`config.mk`:
```
export PLATFORM = asap7
export DESIGN_NAME = multicycle_ctrl_sequencer_flat
export DESIGN_NICKNAME = d
export VERILOG_FILES = /design/src/rtl/multicycle_ctrl_sequencer_pkg.sv /design/src/rtl/multicycle_ctrl_sequencer_if.sv /design/src/rtl/multicycle_ctrl_sequencer_ctrl_decoder.sv /design/src/rtl/multicycle_ctrl_sequencer.sv /design/src/flat_wrapper.sv
export SDC_FILE = /design/constraint.sdc
export NUM_CORES = 1
export LEC_CHECK = 0
export ABC_AREA = 1
export ABC_CLOCK_PERIOD_IN_PS = 695
export BUFFER_PORTS_ARGS = -buffer_cell BUFx2_ASAP7_75t_R
export CORE_MARGIN = 3
export CORE_UTILIZATION = 62
export CORNER = TC
export DETAILED_ROUTE_END_ITERATION = 10
export PLACE_DENSITY_LB_ADDON = 0.25
export SLEW_MARGIN = 20
export SYNTH_ARGS = -nofsm -noshare
export SYNTH_HDL_FRONTEND = slang
export SYNTH_SLANG_ARGS = --single-unit
```
`constraint.sdc`:
```
# times in ps, capacitances in fF
create_clock -name clk -period 695 [get_ports clk]
set_clock_uncertainty 15 [all_clocks]
set_input_delay 139 -clock clk [delete_from_list [all_inputs] [get_ports clk]]
set_output_delay 139 -clock clk [all_outputs]
set_load 1 [all_outputs]
```
`src/rtl/multicycle_ctrl_sequencer_pkg.sv`:
```
// Shared encodings for the multi-cycle control sequencer: FSM states, opcodes,
// ALU operation codes, fault codes and the packed control word.
package selten_ctrl_pkg;

  localparam logic [2:0] ST_IDLE   = 3'd0;
  localparam logic [2:0] ST_FETCH  = 3'd1;
  localparam logic [2:0] ST_DECODE = 3'd2;
  localparam logic [2:0] ST_EXEC   = 3'd3;
  localparam logic [2:0] ST_MEM    = 3'd4;
  localparam logic [2:0] ST_WB     = 3'd5;
  localparam logic [2:0] ST_HALTED = 3'd6;
  localparam logic [2:0] ST_FAULT  = 3'd7;

  localparam logic [3:0] OP_ADD  = 4'h0;
  localparam logic [3:0] OP_SUB  = 4'h1;
  localparam logic [3:0] OP_AND  = 4'h2;
  localparam logic [3:0] OP_OR   = 4'h3;
  localparam logic [3:0] OP_ADDI = 4'h4;
  localparam logic [3:0] OP_LD   = 4'h5;
  localparam logic [3:0] OP_ST   = 4'h6;
  localparam logic [3:0] OP_BEQ  = 4'h7;
  localparam logic [3:0] OP_BNE  = 4'h8;
  localparam logic [3:0] OP_JMP  = 4'h9;
  localparam logic [3:0] OP_CALL = 4'hA;
  localparam logic [3:0] OP_RET  = 4'hB;
  localparam logic [3:0] OP_NOP  = 4'hC;
  localparam logic [3:0] OP_HALT = 4'hD;

  localparam logic [1:0] ALU_ADD   = 2'b00;
  localparam logic [1:0] ALU_SUB   = 2'b01;
  localparam logic [1:0] ALU_FUNCT = 2'b10;

  localparam logic [1:0] FC_NONE     = 2'b00;
  localparam logic [1:0] FC_ILLEGAL  = 2'b01;
  localparam logic [1:0] FC_STACK    = 2'b10;
  localparam logic [1:0] FC_DMEM_TMO = 2'b11;

  typedef struct packed {
    logic       alu_src;
    logic       reg_dst;
    logic       mem_to_reg;
    logic [1:0] alu_op;
    logic       is_ld;
    logic       is_st;
    logic       is_beq;
    logic       is_bne;
    logic       is_jmp;
    logic       is_call;
    logic       is_ret;
    logic       needs_wb;
  } ctrl_word_t;

endpackage

```
`src/rtl/multicycle_ctrl_sequencer_if.sv`:
```
// Datapath/memory-facing signal bundle of the sequencer; master is the sequencer side.
interface multicycle_ctrl_sequencer_if #(
  parameter int STACK_DEPTH = 16
);
  localparam int SP_W = $clog2(STACK_DEPTH + 1);

  logic            run;
  logic [3:0]      opcode;
  logic            imem_ready;
  logic            dmem_ready;
  logic            imem_req;
  logic            ir_load;
  logic            pc_write;
  logic            jump;
  logic            beq;
  logic            bne;
  logic            call;
  logic            ret;
  logic            mem_read;
  logic            mem_write;
  logic            alu_src;
  logic            reg_dst;
  logic            mem_to_reg;
  logic [1:0]      alu_op;
  logic            reg_write;
  logic [2:0]      state;
  logic            halted;
  logic            fault;
  logic [1:0]      fault_code;
  logic [SP_W-1:0] sp_depth;

  modport master (
    input  run, opcode, imem_ready, dmem_ready,
    output imem_req, ir_load, pc_write, jump, beq, bne, call, ret,
           mem_read, mem_write, alu_src, reg_dst, mem_to_reg, alu_op,
           reg_write, state, halted, fault, fault_code, sp_depth
  );

  modport slave (
    output run, opcode, imem_ready, dmem_ready,
    input  imem_req, ir_load, pc_write, jump, beq, bne, call, ret,
           mem_read, mem_write, alu_src, reg_dst, mem_to_reg, alu_op,
           reg_write, state, halted, fault, fault_code, sp_depth
  );
endinterface

```
`src/rtl/multicycle_ctrl_sequencer_ctrl_decoder.sv`:
```
// Combinational opcode decoder: control word plus illegal-opcode flag.
module ctrl_decoder
  import selten_ctrl_pkg::*;
(
  input  logic [3:0] i_opcode,
  output ctrl_word_t o_cw,
  output logic       o_illegal
);

  // Opcode to control word; E/F are the only unmapped encodings.
  always_comb begin
    o_cw      = '0;
    o_illegal = 1'b0;
    case (i_opcode)
      OP_ADD, OP_SUB, OP_AND, OP_OR: begin
        o_cw.reg_dst  = 1'b1;
        o_cw.alu_op   = ALU_FUNCT;
        o_cw.needs_wb = 1'b1;
      end
      OP_ADDI: begin
        o_cw.alu_src  = 1'b1;
        o_cw.alu_op   = ALU_ADD;
        o_cw.needs_wb = 1'b1;
      end
      OP_LD: begin
        o_cw.alu_src    = 1'b1;
        o_cw.mem_to_reg = 1'b1;
        o_cw.alu_op     = ALU_ADD;
        o_cw.is_ld      = 1'b1;
        o_cw.needs_wb   = 1'b1;
      end
      OP_ST: begin
        o_cw.alu_src = 1'b1;
        o_cw.alu_op  = ALU_ADD;
        o_cw.is_st   = 1'b1;
      end
      OP_BEQ: begin
        o_cw.alu_op = ALU_SUB;
        o_cw.is_beq = 1'b1;
      end
      OP_BNE: begin
        o_cw.alu_op = ALU_SUB;
        o_cw.is_bne = 1'b1;
      end
      OP_JMP:           o_cw.is_jmp  = 1'b1;
      OP_CALL:          o_cw.is_call = 1'b1;
      OP_RET:           o_cw.is_ret  = 1'b1;
      OP_NOP, OP_HALT:  o_cw         = '0;
      default:          o_illegal    = 1'b1;
    endcase
  end

endmodule

```
`src/rtl/multicycle_ctrl_sequencer.sv`:
```
// Multi-cycle FETCH/DECODE/EXEC/MEM/WB sequencer with call-depth tracking and
// sticky HALTED/FAULT states.
module multicycle_ctrl_sequencer
  import selten_ctrl_pkg::*;
#(
  parameter int STACK_DEPTH = 16,
  parameter int MEM_TIMEOUT = 255
) (
  input logic                         clk,
  input logic                         rst_n,
  multicycle_ctrl_sequencer_if.master bus
);

  localparam int SP_W  = $clog2(STACK_DEPTH + 1);
  localparam int TMO_W = $clog2(MEM_TIMEOUT + 1);
  localparam logic [SP_W-1:0]  SP_MAX  = SP_W'(STACK_DEPTH);
  localparam logic [TMO_W-1:0] TMO_MAX = TMO_W'(MEM_TIMEOUT);

  logic [2:0]       r_state, w_state_nxt, w_end_state;
  ctrl_word_t       r_cw, w_dec_cw, w_lvl_cw;
  logic             w_illegal;
  logic [SP_W-1:0]  r_sp_depth, w_sp_nxt;
  logic [TMO_W-1:0] r_tmo, w_tmo_nxt;
  logic [1:0]       r_fault_code, w_fc_nxt;
  logic             w_sp_full, w_sp_empty, w_in_exec, w_in_mem;

  ctrl_decoder u_dec (
    .i_opcode  (bus.opcode),
    .o_cw      (w_dec_cw),
    .o_illegal (w_illegal)
  );

  assign w_end_state = bus.run ? ST_FETCH : ST_IDLE;
  assign w_sp_full   = (r_sp_depth == SP_MAX);
  assign w_sp_empty  = (r_sp_depth == SP_W'(0));
  assign w_in_exec   = (r_state == ST_EXEC);
  assign w_in_mem    = (r_state == ST_MEM);

  // Next-state, call depth, timeout counter and fault code.
  always_comb begin
    w_state_nxt = r_state;
    w_sp_nxt    = r_sp_depth;
    w_tmo_nxt   = r_tmo;
    w_fc_nxt    = r_fault_code;
    case (r_state)
      ST_IDLE: begin
        if (bus.run) w_state_nxt = ST_FETCH;
        else         w_state_nxt = ST_IDLE;
      end
      ST_FETCH: begin
        if (bus.imem_ready) w_state_nxt = ST_DECODE;
        else                w_state_nxt = ST_FETCH;
      end
      ST_DECODE: begin
        if (w_illegal) begin
          w_state_nxt = ST_FAULT;
          w_fc_nxt    = FC_ILLEGAL;
        end else if (bus.opcode == OP_HALT) begin
          w_state_nxt = ST_HALTED;
        end else begin
          w_state_nxt = ST_EXEC;
        end
      end
      ST_EXEC: begin
        w_tmo_nxt = TMO_W'(0);
        if ((r_cw.is_call && w_sp_full) || (r_cw.is_ret && w_sp_empty)) begin
          w_state_nxt = ST_FAULT;
          w_fc_nxt    = FC_STACK;
        end else begin
          if (r_cw.is_call)     w_sp_nxt = r_sp_depth + SP_W'(1);
          else if (r_cw.is_ret) w_sp_nxt = r_sp_depth - SP_W'(1);
          else                  w_sp_nxt = r_sp_depth;
          if (r_cw.is_ld || r_cw.is_st) w_state_nxt = ST_MEM;
          else if (r_cw.needs_wb)       w_state_nxt = ST_WB;
          else                          w_state_nxt = w_end_state;
        end
      end
      ST_MEM: begin
        // A ready on the limit cycle still wins over the timeout.
        if (bus.dmem_ready) begin
          w_tmo_nxt   = TMO_W'(0);
          w_state_nxt = r_cw.is_ld ? ST_WB : w_end_state;
        end else if (r_tmo == TMO_MAX) begin
          w_state_nxt = ST_FAULT;
          w_fc_nxt    = FC_DMEM_TMO;
        end else begin
          w_tmo_nxt = r_tmo + TMO_W'(1);
        end
      end
      ST_WB:     w_state_nxt = w_end_state;
      ST_HALTED: w_state_nxt = ST_HALTED;
      ST_FAULT:  w_state_nxt = ST_FAULT;
      default:   w_state_nxt = ST_IDLE;
    endcase
  end

  // Sequencer state registers; the control word is captured during DECODE.
  always_ff @(posedge clk or negedge rst_n) begin
    if (!rst_n) begin
      r_state      <= ST_IDLE;
      r_cw         <= '0;
      r_sp_depth   <= SP_W'(0);
      r_tmo        <= TMO_W'(0);
      r_fault_code <= FC_NONE;
    end else begin
      r_state      <= w_state_nxt;
      r_sp_depth   <= w_sp_nxt;
      r_tmo        <= w_tmo_nxt;
      r_fault_code <= w_fc_nxt;
      if (r_state == ST_DECODE) r_cw <= w_dec_cw;
      else                      r_cw <= r_cw;
    end
  end

  // Decode drives the levels combinationally in DECODE, the latched word thereafter.
  assign w_lvl_cw = (r_state == ST_DECODE) ? w_dec_cw :
                    ((r_state == ST_EXEC) || (r_state == ST_MEM) || (r_state == ST_WB)) ? r_cw :
                    ctrl_word_t'('0);

  assign bus.imem_req   = (r_state == ST_FETCH);
  assign bus.ir_load    = (r_state == ST_FETCH) && bus.imem_ready;
  assign bus.pc_write   = (r_state == ST_FETCH) && bus.imem_ready;
  assign bus.jump       = w_in_exec && r_cw.is_jmp;
  assign bus.beq        = w_in_exec && r_cw.is_beq;
  assign bus.bne        = w_in_exec && r_cw.is_bne;
  assign bus.call       = w_in_exec && r_cw.is_call && !w_sp_full;
  assign bus.ret        = w_in_exec && r_cw.is_ret && !w_sp_empty;
  assign bus.mem_read   = w_in_mem && r_cw.is_ld;
  assign bus.mem_write  = w_in_mem && r_cw.is_st;
  assign bus.alu_src    = w_lvl_cw.alu_src;
  assign bus.reg_dst    = w_lvl_cw.reg_dst;
  assign bus.mem_to_reg = w_lvl_cw.mem_to_reg;
  assign bus.alu_op     = w_lvl_cw.alu_op;
  assign bus.reg_write  = (r_state == ST_WB);
  assign bus.state      = r_state;
  assign bus.halted     = (r_state == ST_HALTED);
  assign bus.fault      = (r_state == ST_FAULT);
  assign bus.fault_code = r_fault_code;
  assign bus.sp_depth   = r_sp_depth;

endmodule
```
`src/flat_wrapper.sv`:
```
// flat-port wrapper written by rule: the top's interface ports become plain ports
module multicycle_ctrl_sequencer_flat import selten_ctrl_pkg::*;
#(
  parameter int STACK_DEPTH = 16,
  parameter int MEM_TIMEOUT = 255
)
  (clk, rst_n, bus_run, bus_opcode, bus_imem_ready, bus_dmem_ready, bus_imem_req, bus_ir_load, bus_pc_write, bus_jump, bus_beq, bus_bne, bus_call, bus_ret, bus_mem_read, bus_mem_write, bus_alu_src, bus_reg_dst, bus_mem_to_reg, bus_alu_op, bus_reg_write, bus_state, bus_halted, bus_fault, bus_fault_code, bus_sp_depth);
  multicycle_ctrl_sequencer_if #(.STACK_DEPTH(STACK_DEPTH)) bus_i ();
  input logic clk;
  input logic rst_n;
  input wire logic [$bits(bus_i.run)-1:0] bus_run;
  input wire logic [$bits(bus_i.opcode)-1:0] bus_opcode;
  input wire logic [$bits(bus_i.imem_ready)-1:0] bus_imem_ready;
  input wire logic [$bits(bus_i.dmem_ready)-1:0] bus_dmem_ready;
  output wire logic [$bits(bus_i.imem_req)-1:0] bus_imem_req;
  output wire logic [$bits(bus_i.ir_load)-1:0] bus_ir_load;
  output wire logic [$bits(bus_i.pc_write)-1:0] bus_pc_write;
  output wire logic [$bits(bus_i.jump)-1:0] bus_jump;
  output wire logic [$bits(bus_i.beq)-1:0] bus_beq;
  output wire logic [$bits(bus_i.bne)-1:0] bus_bne;
  output wire logic [$bits(bus_i.call)-1:0] bus_call;
  output wire logic [$bits(bus_i.ret)-1:0] bus_ret;
  output wire logic [$bits(bus_i.mem_read)-1:0] bus_mem_read;
  output wire logic [$bits(bus_i.mem_write)-1:0] bus_mem_write;
  output wire logic [$bits(bus_i.alu_src)-1:0] bus_alu_src;
  output wire logic [$bits(bus_i.reg_dst)-1:0] bus_reg_dst;
  output wire logic [$bits(bus_i.mem_to_reg)-1:0] bus_mem_to_reg;
  output wire logic [$bits(bus_i.alu_op)-1:0] bus_alu_op;
  output wire logic [$bits(bus_i.reg_write)-1:0] bus_reg_write;
  output wire logic [$bits(bus_i.state)-1:0] bus_state;
  output wire logic [$bits(bus_i.halted)-1:0] bus_halted;
  output wire logic [$bits(bus_i.fault)-1:0] bus_fault;
  output wire logic [$bits(bus_i.fault_code)-1:0] bus_fault_code;
  output wire logic [$bits(bus_i.sp_depth)-1:0] bus_sp_depth;
  assign bus_i.run = bus_run;
  assign bus_i.opcode = bus_opcode;
  assign bus_i.imem_ready = bus_imem_ready;
  assign bus_i.dmem_ready = bus_dmem_ready;
  assign bus_imem_req = bus_i.imem_req;
  assign bus_ir_load = bus_i.ir_load;
  assign bus_pc_write = bus_i.pc_write;
  assign bus_jump = bus_i.jump;
  assign bus_beq = bus_i.beq;
  assign bus_bne = bus_i.bne;
  assign bus_call = bus_i.call;
  assign bus_ret = bus_i.ret;
  assign bus_mem_read = bus_i.mem_read;
  assign bus_mem_write = bus_i.mem_write;
  assign bus_alu_src = bus_i.alu_src;
  assign bus_reg_dst = bus_i.reg_dst;
  assign bus_mem_to_reg = bus_i.mem_to_reg;
  assign bus_alu_op = bus_i.alu_op;
  assign bus_reg_write = bus_i.reg_write;
  assign bus_state = bus_i.state;
  assign bus_halted = bus_i.halted;
  assign bus_fault = bus_i.fault;
  assign bus_fault_code = bus_i.fault_code;
  assign bus_sp_depth = bus_i.sp_depth;
  multicycle_ctrl_sequencer #(.STACK_DEPTH(STACK_DEPTH), .MEM_TIMEOUT(MEM_TIMEOUT)) u_core (.clk(clk), .rst_n(rst_n), .bus(bus_i));
endmodule
```
### Word level (Yosys, flattened, before mapping)

Index checks and enable logic that the tools add are counted.

* bitwise logic cells: 1
* $lt $le $gt $ge: 0
* shift operators: 0
* add/subtract/negate cells: 3
* reductions and logical operators: 33
* equality and inequality tests: 28
* div/mod/pow operators: 0
* mux-type cells: 34
* $mul: 0

Operators with widths (number)
* $mux 13: 2
* $eq 4x4->1 const B: 6
* $mux 3: 8
* $pmux 3 s7: 1
* $eq 4x3->1 const B: 4
* $mux 8: 2
* $pmux 8 s2: 1
* $reduce_or 14->1: 1
* $eq 3x3->1 const B: 4
* $logic_and 1x1->1: 12
* $mux 1: 11
* $mux 2: 5
* $mux 5: 2
* $add 8x1->8 const B: 1
* $eq 4x2->1 const B: 2
* $eq 8x8->1 const B: 1
* $ne 2x2->1 const B: 4
* $eq 3x2->1 const B: 2
* $ne 3x3->1 const B: 2
* $pmux 2 s3: 1
* $reduce_or 6->1: 1
* $add 5x1->5 const B: 1
* $eq 5x5->1 const B: 1
* $logic_not 5->1: 1
* 17 further kinds: 23

* memory bits (read-only): 0
* latch bits: 0
* memory bits (writable): 0
* input port bits: 9
* memories: 0
* register bits: 30
* logic and storage cells: 114
* output and inout bits: 28

### Longest topological paths before layout

Gate-level depths: netlist of the first run.

* depth in word-level cells: 5
* mapped depth: 10
* depth with buffers taken out: 9

### Modules after synthesis

From an unflattened synthesis of the first run, not the netlist that was laid out.

* cells, all modules: 242
* area, all modules: 31.901 um2

Modules (own cells, without submodules)
* multicycle_ctrl_sequencer: cells an instance 218, area an instance 29.627 um2, sequential area each 11.751 um2, instances 1
* ctrl_decoder: cells an instance 24, area an instance 2.274 um2, sequential area each 0.000 um2, instances 1

### Worst setup path after synthesis of the first run

Ideal clock, no wire load.

* path kind: input -> output
* from: input bus_opcode[0]
* to: output bus_alu_op[0]
* data required time: 541.0 ps
* buffers on the path: 1
* cell stages on the path: 5
* slack: 298.0 ps
* data arrival time: 243.0 ps
* cells stage by stage: BUFx2 > NAND2x1 > OR3x1 > AO21x1 > OAI21x1

* word-level cells in the longest chain between the ends: 4
* elaborated cells on any way between the ends: 10
* classes of those cells: eq/ne: 5; mux: 2; reduce/logical: 3

RTL lines
* start, declared: line flat_wrapper.sv:12 `input wire logic [$bits(bus_i.opcode)-1:0] bus_opcode;`
* $eq 4x1->1 (tied with other cells): line multicycle_ctrl_sequencer_ctrl_decoder.sv:14 `case (i_opcode)`
* $reduce_or 4->1 / $reduce_or 2->1 (equally long branches)
* $pmux 2 s2 (*): line multicycle_ctrl_sequencer_ctrl_decoder.sv:14
* $mux 13 (*): line multicycle_ctrl_sequencer.sv:116 `assign w_lvl_cw = (r_state == ST_DECODE) ? w_dec_cw :`
* end, declared: line flat_wrapper.sv:28 `output wire logic [$bits(bus_i.alu_op)-1:0] bus_alu_op;`

Mark *: on every way between the ends. The rest lies on a longest branch, timed or not.

### Worst setup path after layout of the first run

* from: register u_core.r_state[1], in the netlist u_core.bus.state[1]
* to: output bus_alu_op[0]

* word-level cells in the longest chain between the ends: 5
* elaborated cells on any way between the ends: 8
* classes of those cells: eq/ne: 4; mux: 2; reduce/logical: 2

RTL lines
* start, declared: line multicycle_ctrl_sequencer.sv:19 `logic [2:0] r_state, w_state_nxt, w_end_state;`
* start signal, assigned: line multicycle_ctrl_sequencer.sv:106 `r_state <= w_state_nxt;`
* $eq 3x2->1 / $eq 3x3->1 (equally long branches): line multicycle_ctrl_sequencer.sv:117 `((r_state == ST_EXEC) || (r_state == ST_MEM) || (r_state == ST_WB)) ? r_cw :`
* $logic_or 1x1->1 (2 in series): line multicycle_ctrl_sequencer.sv:117
* $mux 13: line multicycle_ctrl_sequencer.sv:117
* $mux 13 (*): line multicycle_ctrl_sequencer.sv:116

Marked as above.

==> run_results.csv, run 1 <==
group,metric,value,unit
clock_tree,ctsResizeCount,0,
clock_tree,cts_max_level,2,
synthesis,synth.top_cell.area_share,36.1,%
placed_design,port_buffers,36,
die,rows,25,
synthesis,dominantRegCellSynth,"DFFASRHQNx1",
routing,route.detailed.wl_per_inst,1.84,µm
global_route,grt_first_pass_wirelength,966,µm
sta,worst_pin_slew,134,ps
cells_and_area,diodes,0,
routing,drtIter0Drc,37,
worst_setup_path,critPathLaunchType,"register",
routing,num_vias,2128,
global_route,grt_overflow_total,0,
worst_setup_path,r2r_start,"u_core.bus.state[2]",
global_route,grt_pass1_vias,2011,
synthesis,synth.avg_cell_area,0.136,µm²
sta,whs,43.0,ps
worst_setup_path,crit_path_end_kind,"primary output",
clock_tree,path_clk_slew,30,ps
clock_tree,cts_root_buf,"BUFx2",
cells_and_area,final_core_util,75.2,%
power,power.leakage,30.7,nW
sta,fin_tns_setup,0,ps
clock_tree,postCtsSetupBuffers,0,
synthesis,yosysUniqueCellTypes,35,
worst_setup_path,crit_path_start,"u_core.bus.state[1]",
clock_tree,cts_made_buffers,5,
sta,period_minus_slack,506,ps
cells_and_area,finalNonFillerCells,335,
sta,timing.final.max_slew_violations,0,
routing,viasPerCell,6.35,
worst_setup_path,crit_chain,"INVx4 -> AND3x1 -> INVx1 -> AO21x1 -> OAI21x1 -> BUFx2",
synthesis,yosysTopAreaCell,"DFFASRHQNx1",
routing,wl_m3,298,µm
worst_setup_path,path_class,"register to primary output",
routing,drc,0,
routing,wirelength,615,µm
cells_and_area,final_area,35.4,µm²
status,status,"finished clean",
worst_hold_path,hp-start,"u_core.bus.fault_code[1]",
die,die_width,13.0,µm
clock_tree,cts_sinks,29,
synthesis,synth_area,30.4,µm²
synthesis,synthXorXnorAreaFrac,3.69,%
clock_tree,cts_tree,"built",
synthesis,synth-simple-area-share,32.6,%
placed_design,placed_cell_area,34.7,µm²
synthesis,synth-seq-cells,29,
placed_design,detailed_place_hpwl,493,µm
die,core,47.0,µm²
die,initial_core_util,64.7,%
power,power_density,1870,nW/µm²
sta,hold_violations,0,
routing,top_layer,"M5",
routing,postRouteAntennaNets,0,
synthesis,synthAdderAreaFrac,1.10,%
synthesis,yosys_warnings,1,
die,chipHeight,13.0,µm
clock_tree,clkLatencyLatePin,51,ps
cells_and_area,nNetsFinal,294,
cells_and_area,area.growth.synth_to_final,16.3,%
worst_setup_path,worstPathRequired,541,ps
placed_design,place_inst,327,
synthesis,postSynth.asyncResetShare,100,%
worst_setup_path,cp.arrival,352,ps
clock_tree,holdBufCountCts,0,
die,io_pins,37,
routing,wl_m2,217,µm
die,die-area,169,µm²
synthesis,syn_inst,223,
worst_hold_path,hp-class,"register to register",
sta,slew_headroom,58.1,%
sta,fmax,1980,MHz
clock_tree,clockBufferDepth,2,
synthesis,yosys-top-cells-count,"INVx1, DFFASRHQNx1, NAND2x1, AND3x1, NOR2x1",
worst_setup_path,path_max_fanout,12,
routing,route.m4.wl,68,µm
power,vdd_drop_max,0.706,mV
routing,drt_pass1_iterations,4,
sta,setup_viol,0,
worst_setup_path,critPathSlowestCell,"DFFASRHQNx1",
global_route,grt_usage,4.47,%
job,cap_violations,0,
synthesis,synth_compound_area_share,16.3,%
synthesis,synth_comb_area_leader,"simple AND/OR/NAND/NOR gates",
sta,period_share,72.8,%
synthesis,synth_area_leaders,"DFFASRHQNx1, NAND3x1, INVx1, NAND2x2, NAND2x1",
sta,rsz0062_at_grt,"false",
cells_and_area,fillers,264,
worst_setup_path,slowest_delay,88,ps
global_route,grt_max_degree,30,
cells_and_area,drive_above_1_share,32.3,%
placed_design,gp_congestion,0.522,
synthesis,seq_area_frac_synth,36.1,%
synthesis,yosysMostFrequentCell,"INVx1",
-- cell families after synthesis --
kind of cell / after synthesis
XOR/XNOR: 7
flip-flops: 29
AO/OA/AOI/OAI: 44
buffers and inverters: 51
adder cells (fa/ha/maj): 2
other: 1
AND/OR/NAND/NOR: 89
-- state kept, by name (all words and copies together) (netlist names) --
name / flops
u_core.bus.fault_code: 2
u_core.bus.sp_depth: 5
u_core.bus.state: 3
u_core.r_cw: 11
u_core.r_tmo: 8
-- critical path, delay by kind of cell (launching register included) --
| family | cells | cell delay [ps] |
|---|---|---|
| compound gates | 2 | 51 |
| buf+inv | 3 | 98 |
| flops | 1 | 88 |
| simple gates | 1 | 60 |
-- layer usage --
layer | vias to the layer above | GRT usage [%]
M7 | - | 0
M6 | 0 | 0
M5 | 0 | 1.60
M4 | 26 | 2.40
M3 | 132 | 8.91
M2 | 1158 | 8.85
M1 | 812 | -
-- metrics by stage --
step	total power, mW	worst slack (ps)
after floorplan	0.0334	298
after global placement	0.0354	255
after detailed placement	0.0354	251
after CTS	0.0661	189
after global routing	0.0683	175
final	0.0660	189
-- worst paths after layout --
check                                            to  slack, ps  cells after the start
setup / recovery                      bus_alu_op[0]        189                      6
min in group asynchronous           u_core.r_cw[11]         88                      1
hold reg to reg            u_core.bus.fault_code[1]         43                      1
setup reg to reg                    u_core.r_tmo[1]        366                      5
max in group asynchronous    u_core.bus.sp_depth[2]        545                      1
hold / removal             u_core.bus.fault_code[1]         43                      1
-- where the power goes --
group,leakage (nW),switching [mW],internal (mW)
sequential,4.46,0,0.0294
clock,0.725,0.0175,0.0141
combinational,25.5,0.00385,0.00113
total,30.7,0.0213,0.0446
-- layout by cell type (no fill, tap or decap), types with 2 or more instances in the layout --
| cell type | instances |
|---|---|
| BUFx2 | 42 |
| NAND3x1 | 11 |
| NOR2x2 | 4 |
| AND3x1 | 13 |
| AO32x1 | 8 |
| TIEHIx1 | 29 |
| INVx1 | 34 |
| DFFASRHQNx1 | 29 |
| AOI21x1 | 5 |
| AOI211x1 | 3 |
| NAND2x2 | 9 |
| INVx4 | 3 |
| OAI21x1 | 8 |
| AND2x2 | 11 |
| AND2x4 | 2 |
| OA21x2 | 4 |
| NOR3x1 | 3 |
| AO21x1 | 12 |
| INVx2 | 3 |
| NOR2x1 | 13 |
| OR3x1 | 6 |
| NAND2x1 | 14 |
| XOR2x2 | 6 |
| OR4x1 | 2 |
-- area by class of cell --
type	count	area (µm²)	area share, %
multi-input combinational	142	16.3	46.1
sequential	29	11.0	31.1
timing repair buffer	36	2.62	7.42
inverter	41	2.03	5.73
tap	50	1.46	4.12
tie	29	1.27	3.59
clock buffer	7	0.612	1.73
clock inverter	1	0.0729	0.206
Note: power is estimated with default switching activity, not from simulation.
==> inputs of run 2 (changes only) <==
Settings changed: ABC_AREA 1 to 0, ABC_CLOCK_PERIOD_IN_PS 695 to 510, CORE_UTILIZATION 62 to 57.
Clock period 695 ps to 510 ps, I/O delays scaled along.
==> run_results.csv, run 2 <==
group,metric,value,unit
status,status,"finished clean",
worst_setup_path,path_class,"register to primary output",
die,initial_core_util,61.4,%
clock_tree,path_clk_slew,26,ps
routing,drc,0,
die,die-area,168,µm²
worst_setup_path,timing.rr.end,"u_core.bus.state[0]",
synthesis,dominantRegCellSynth,"DFFASRHQNx1",
clock_tree,holdBufCountCts,0,
worst_setup_path,slowest_delay,89,ps
clock_tree,cts_tree,"built",
power,power_density,10900,nW/µm²
worst_setup_path,worst-path-buf-inv,2,
sta,hold_violations,0,
routing,drtIter0Drc,46,
power,vdd_drop_max,2.28,mV
worst_hold_path,hold_depth,1,
synthesis,synth-seq-cells,29,
worst_hold_path,hp-start,"u_core.r_cw[3]",
clock_tree,cts_made_buffers,5,
die,io_pins,37,
worst_hold_path,hold_end,"u_core.r_cw[3]",
synthesis,syn_inst,202,
clock_tree,clkLatencyLatePin,49,ps
global_route,grt_first_pass_wirelength,915,µm
sta,fin_tns_setup,0,ps
sta,worst_pin_slew,133,ps
sta,timing.final.max_slew_violations,0,
sta,slew_headroom,58.4,%
cells_and_area,mostFrequentLayoutCells,"BUFx2, DFFASRHQNx1, TIEHIx1",
placed_design,port_buffers,36,
synthesis,yosys-top-cells-count,"DFFASRHQNx1, INVx1, OAI21x1, AO21x1, OR3x1",
cells_and_area,top_register,"u_core.r_cw",
synthesis,synth_area_leaders,"DFFASRHQNx1, OAI21x1, AO21x1, OR3x1, OR4x1",
sta,period_minus_slack,451,ps
clock_tree,cts_sinks,29,
global_route,grt_max_degree,30,
cells_and_area,diodes,0,
cells_and_area,largest_register_ffs,11,
synthesis,seq_area_frac_synth,40.0,%
synthesis,yosysMostFrequentCell,"DFFASRHQNx1",
cells_and_area,multi_input_area,14.0,µm²
synthesis,postSynth.asyncResetShare,100,%
worst_setup_path,critPathLaunchType,"register",
sta,setup_viol,0,
sta,period_share,88.4,%
cells_and_area,mostFrequentLayoutCell,"BUFx2",
cells_and_area,fillers,225,
clock_tree,postCtsSetupBuffers,0,
routing,viasPerCell,6.59,
die,chipHeight,12.9,µm
worst_setup_path,crit_path_end_kind,"primary output",
routing,wirelength,575,µm
worst_setup_path,rrSetupSlack,179,ps
worst_setup_path,critPathSlowestCell,"DFFASRHQNx1",
job,cap_violations,0,
synthesis,yosysTopAreaCell,"DFFASRHQNx1",
cells_and_area,drive_above_1_share,30.5,%
clock_tree,cts_root_buf,"BUFx2",
synthesis,yosys_warnings,1,
global_route,grt_pass1_vias,1826,
routing,postRouteAntennaNets,0,
routing,num_vias,2024,
placed_design,gp_congestion,0.542,
worst_setup_path,path_max_fanout,9,
sta,rsz0062_at_grt,"false",
synthesis,synth_area,27.5,µm²
clock_tree,clockBufferDepth,2,
global_route,grt_usage,4.22,%
worst_setup_path,worstPathRequired,393,ps
die,rows,24,
worst_setup_path,cp.arrival,334,ps
routing,route.detailed.wl_per_inst,1.87,µm
cells_and_area,nNetsFinal,269,
synthesis,yosysUniqueCellTypes,36,
synthesis,synth.avg_cell_area,0.136,µm²
cells_and_area,final_core_util,71.8,%
die,core,44.8,µm²
clock_tree,cts_max_level,2,
placed_design,detailed_place_hpwl,448,µm
global_route,grt_overflow_total,0,
worst_setup_path,crit_chain,"INVx3 -> OR3x1 -> OR3x1 -> OR3x1 -> OAI21x1 -> BUFx2",
worst_setup_path,cpMostUsedCell,"OR3x1",
worst_setup_path,ff2ff_path_depth,5,
placed_design,pre_cts_ws,116,ps
worst_setup_path,cp_top_family,"simple AND/OR/NAND/NOR gates",
cells_and_area,area.growth.synth_to_final,16.9,%
sta,setup_ws,59.0,ps
sta,fmax,2220,MHz
worst_setup_path,r2r_start,"u_core.bus.state[1]",
cells_and_area,regArea,11.0,µm²
clock_tree,ctsResizeCount,0,
die,die_width,12.9,µm
worst_hold_path,hp-class,"register to register",
synthesis,synth.top_cell.area_share,40.0,%
routing,drt_pass1_iterations,4,
power,power.leakage,23.3,nW
run 2: cell count changes in the layout (fill, tap and decap cells not counted), moves of 5 or more:
| cell | change |
|---|---|
| OR3x1 | +7 |
| AND3x1 | -7 |
| NAND2x2 | -8 |
| OAI21x1 | +8 |
| AND4x1 | +6 |
| OA21x2 | +5 |
| INVx1 | -12 |
| OR4x1 | +8 |
| AO32x1 | -7 |
| XOR2x2 | -6 |
| NAND3x1 | -11 |
| NOR2x1 | -5 |
| NAND2x1 | -6 |
run 2: cell families after synthesis:
| family | synth area share, % |
|---|---|
| other | 0.159 |
| AOI/OAI and AO/OA | 23.5 |
| and+or+nand+nor | 23.6 |
| adders and majority gates | 0.742 |
| xor gates and xnor gates | 3.07 |
| buffers and inverters | 8.90 |
| DFF | 40.0 |
run 2: stage by stage:
stage	hold WS, ps	cells	cell area (µm²)	power [mW]
after floorplan	41.2	230	28.7	0.287
after global placement	43.1	300	31.6	0.312
after detailed placement	43.8	300	31.6	0.315
after CTS	42.8	307	32.2	0.354
after global routing	45.1	307	32.2	0.368
final	42.8	307	32.2	0.351
run 2: area by class of cell:
cell class,instances,share of cell area (%)
tie,29,3.94
inverter,25,3.58
tap,48,4.35
sequential,29,34.2
timing repair buffer,37,8.43
clock buffer,7,1.90
multi-input combinational,132,43.6
run 2: where the power goes:
group | total [mW] | switching, mW | leakage (nW) | internal, mW
combinational | 0.177 | 0.0910 | 18.0 | 0.0863
sequential | 0.134 | 0.0387 | 4.62 | 0.0955
clock | 0.0398 | 0.0214 | 0.648 | 0.0184
run 2: layer usage:
layer | up-vias | wire (µm) | track usage (%)
M3 | 120 | 261 | 7.53
M1 | 778 | - | -
M2 | 1099 | 203 | 9.07
M4 | 27 | 80 | 2.66
M5 | 0 | 30 | 1.48
M6 | 0 | 0 | 0
M7 | - | 0 | 0
run 2: worst max path at each step:
stage	from	endpoint	slack, ps	cells past startpoint
final	u_core.bus.state[0]	bus_mem_to_reg	59	6
after global routing	u_core.bus.state[0]	bus_mem_to_reg	44	6
after floorplan	u_core.bus.state[2]	bus_mem_to_reg	167	6
after CTS	u_core.bus.state[0]	bus_mem_to_reg	57	6
after detailed placement	u_core.bus.state[0]	bus_mem_to_reg	116	6
after global placement	u_core.bus.state[0]	bus_mem_to_reg	120	6
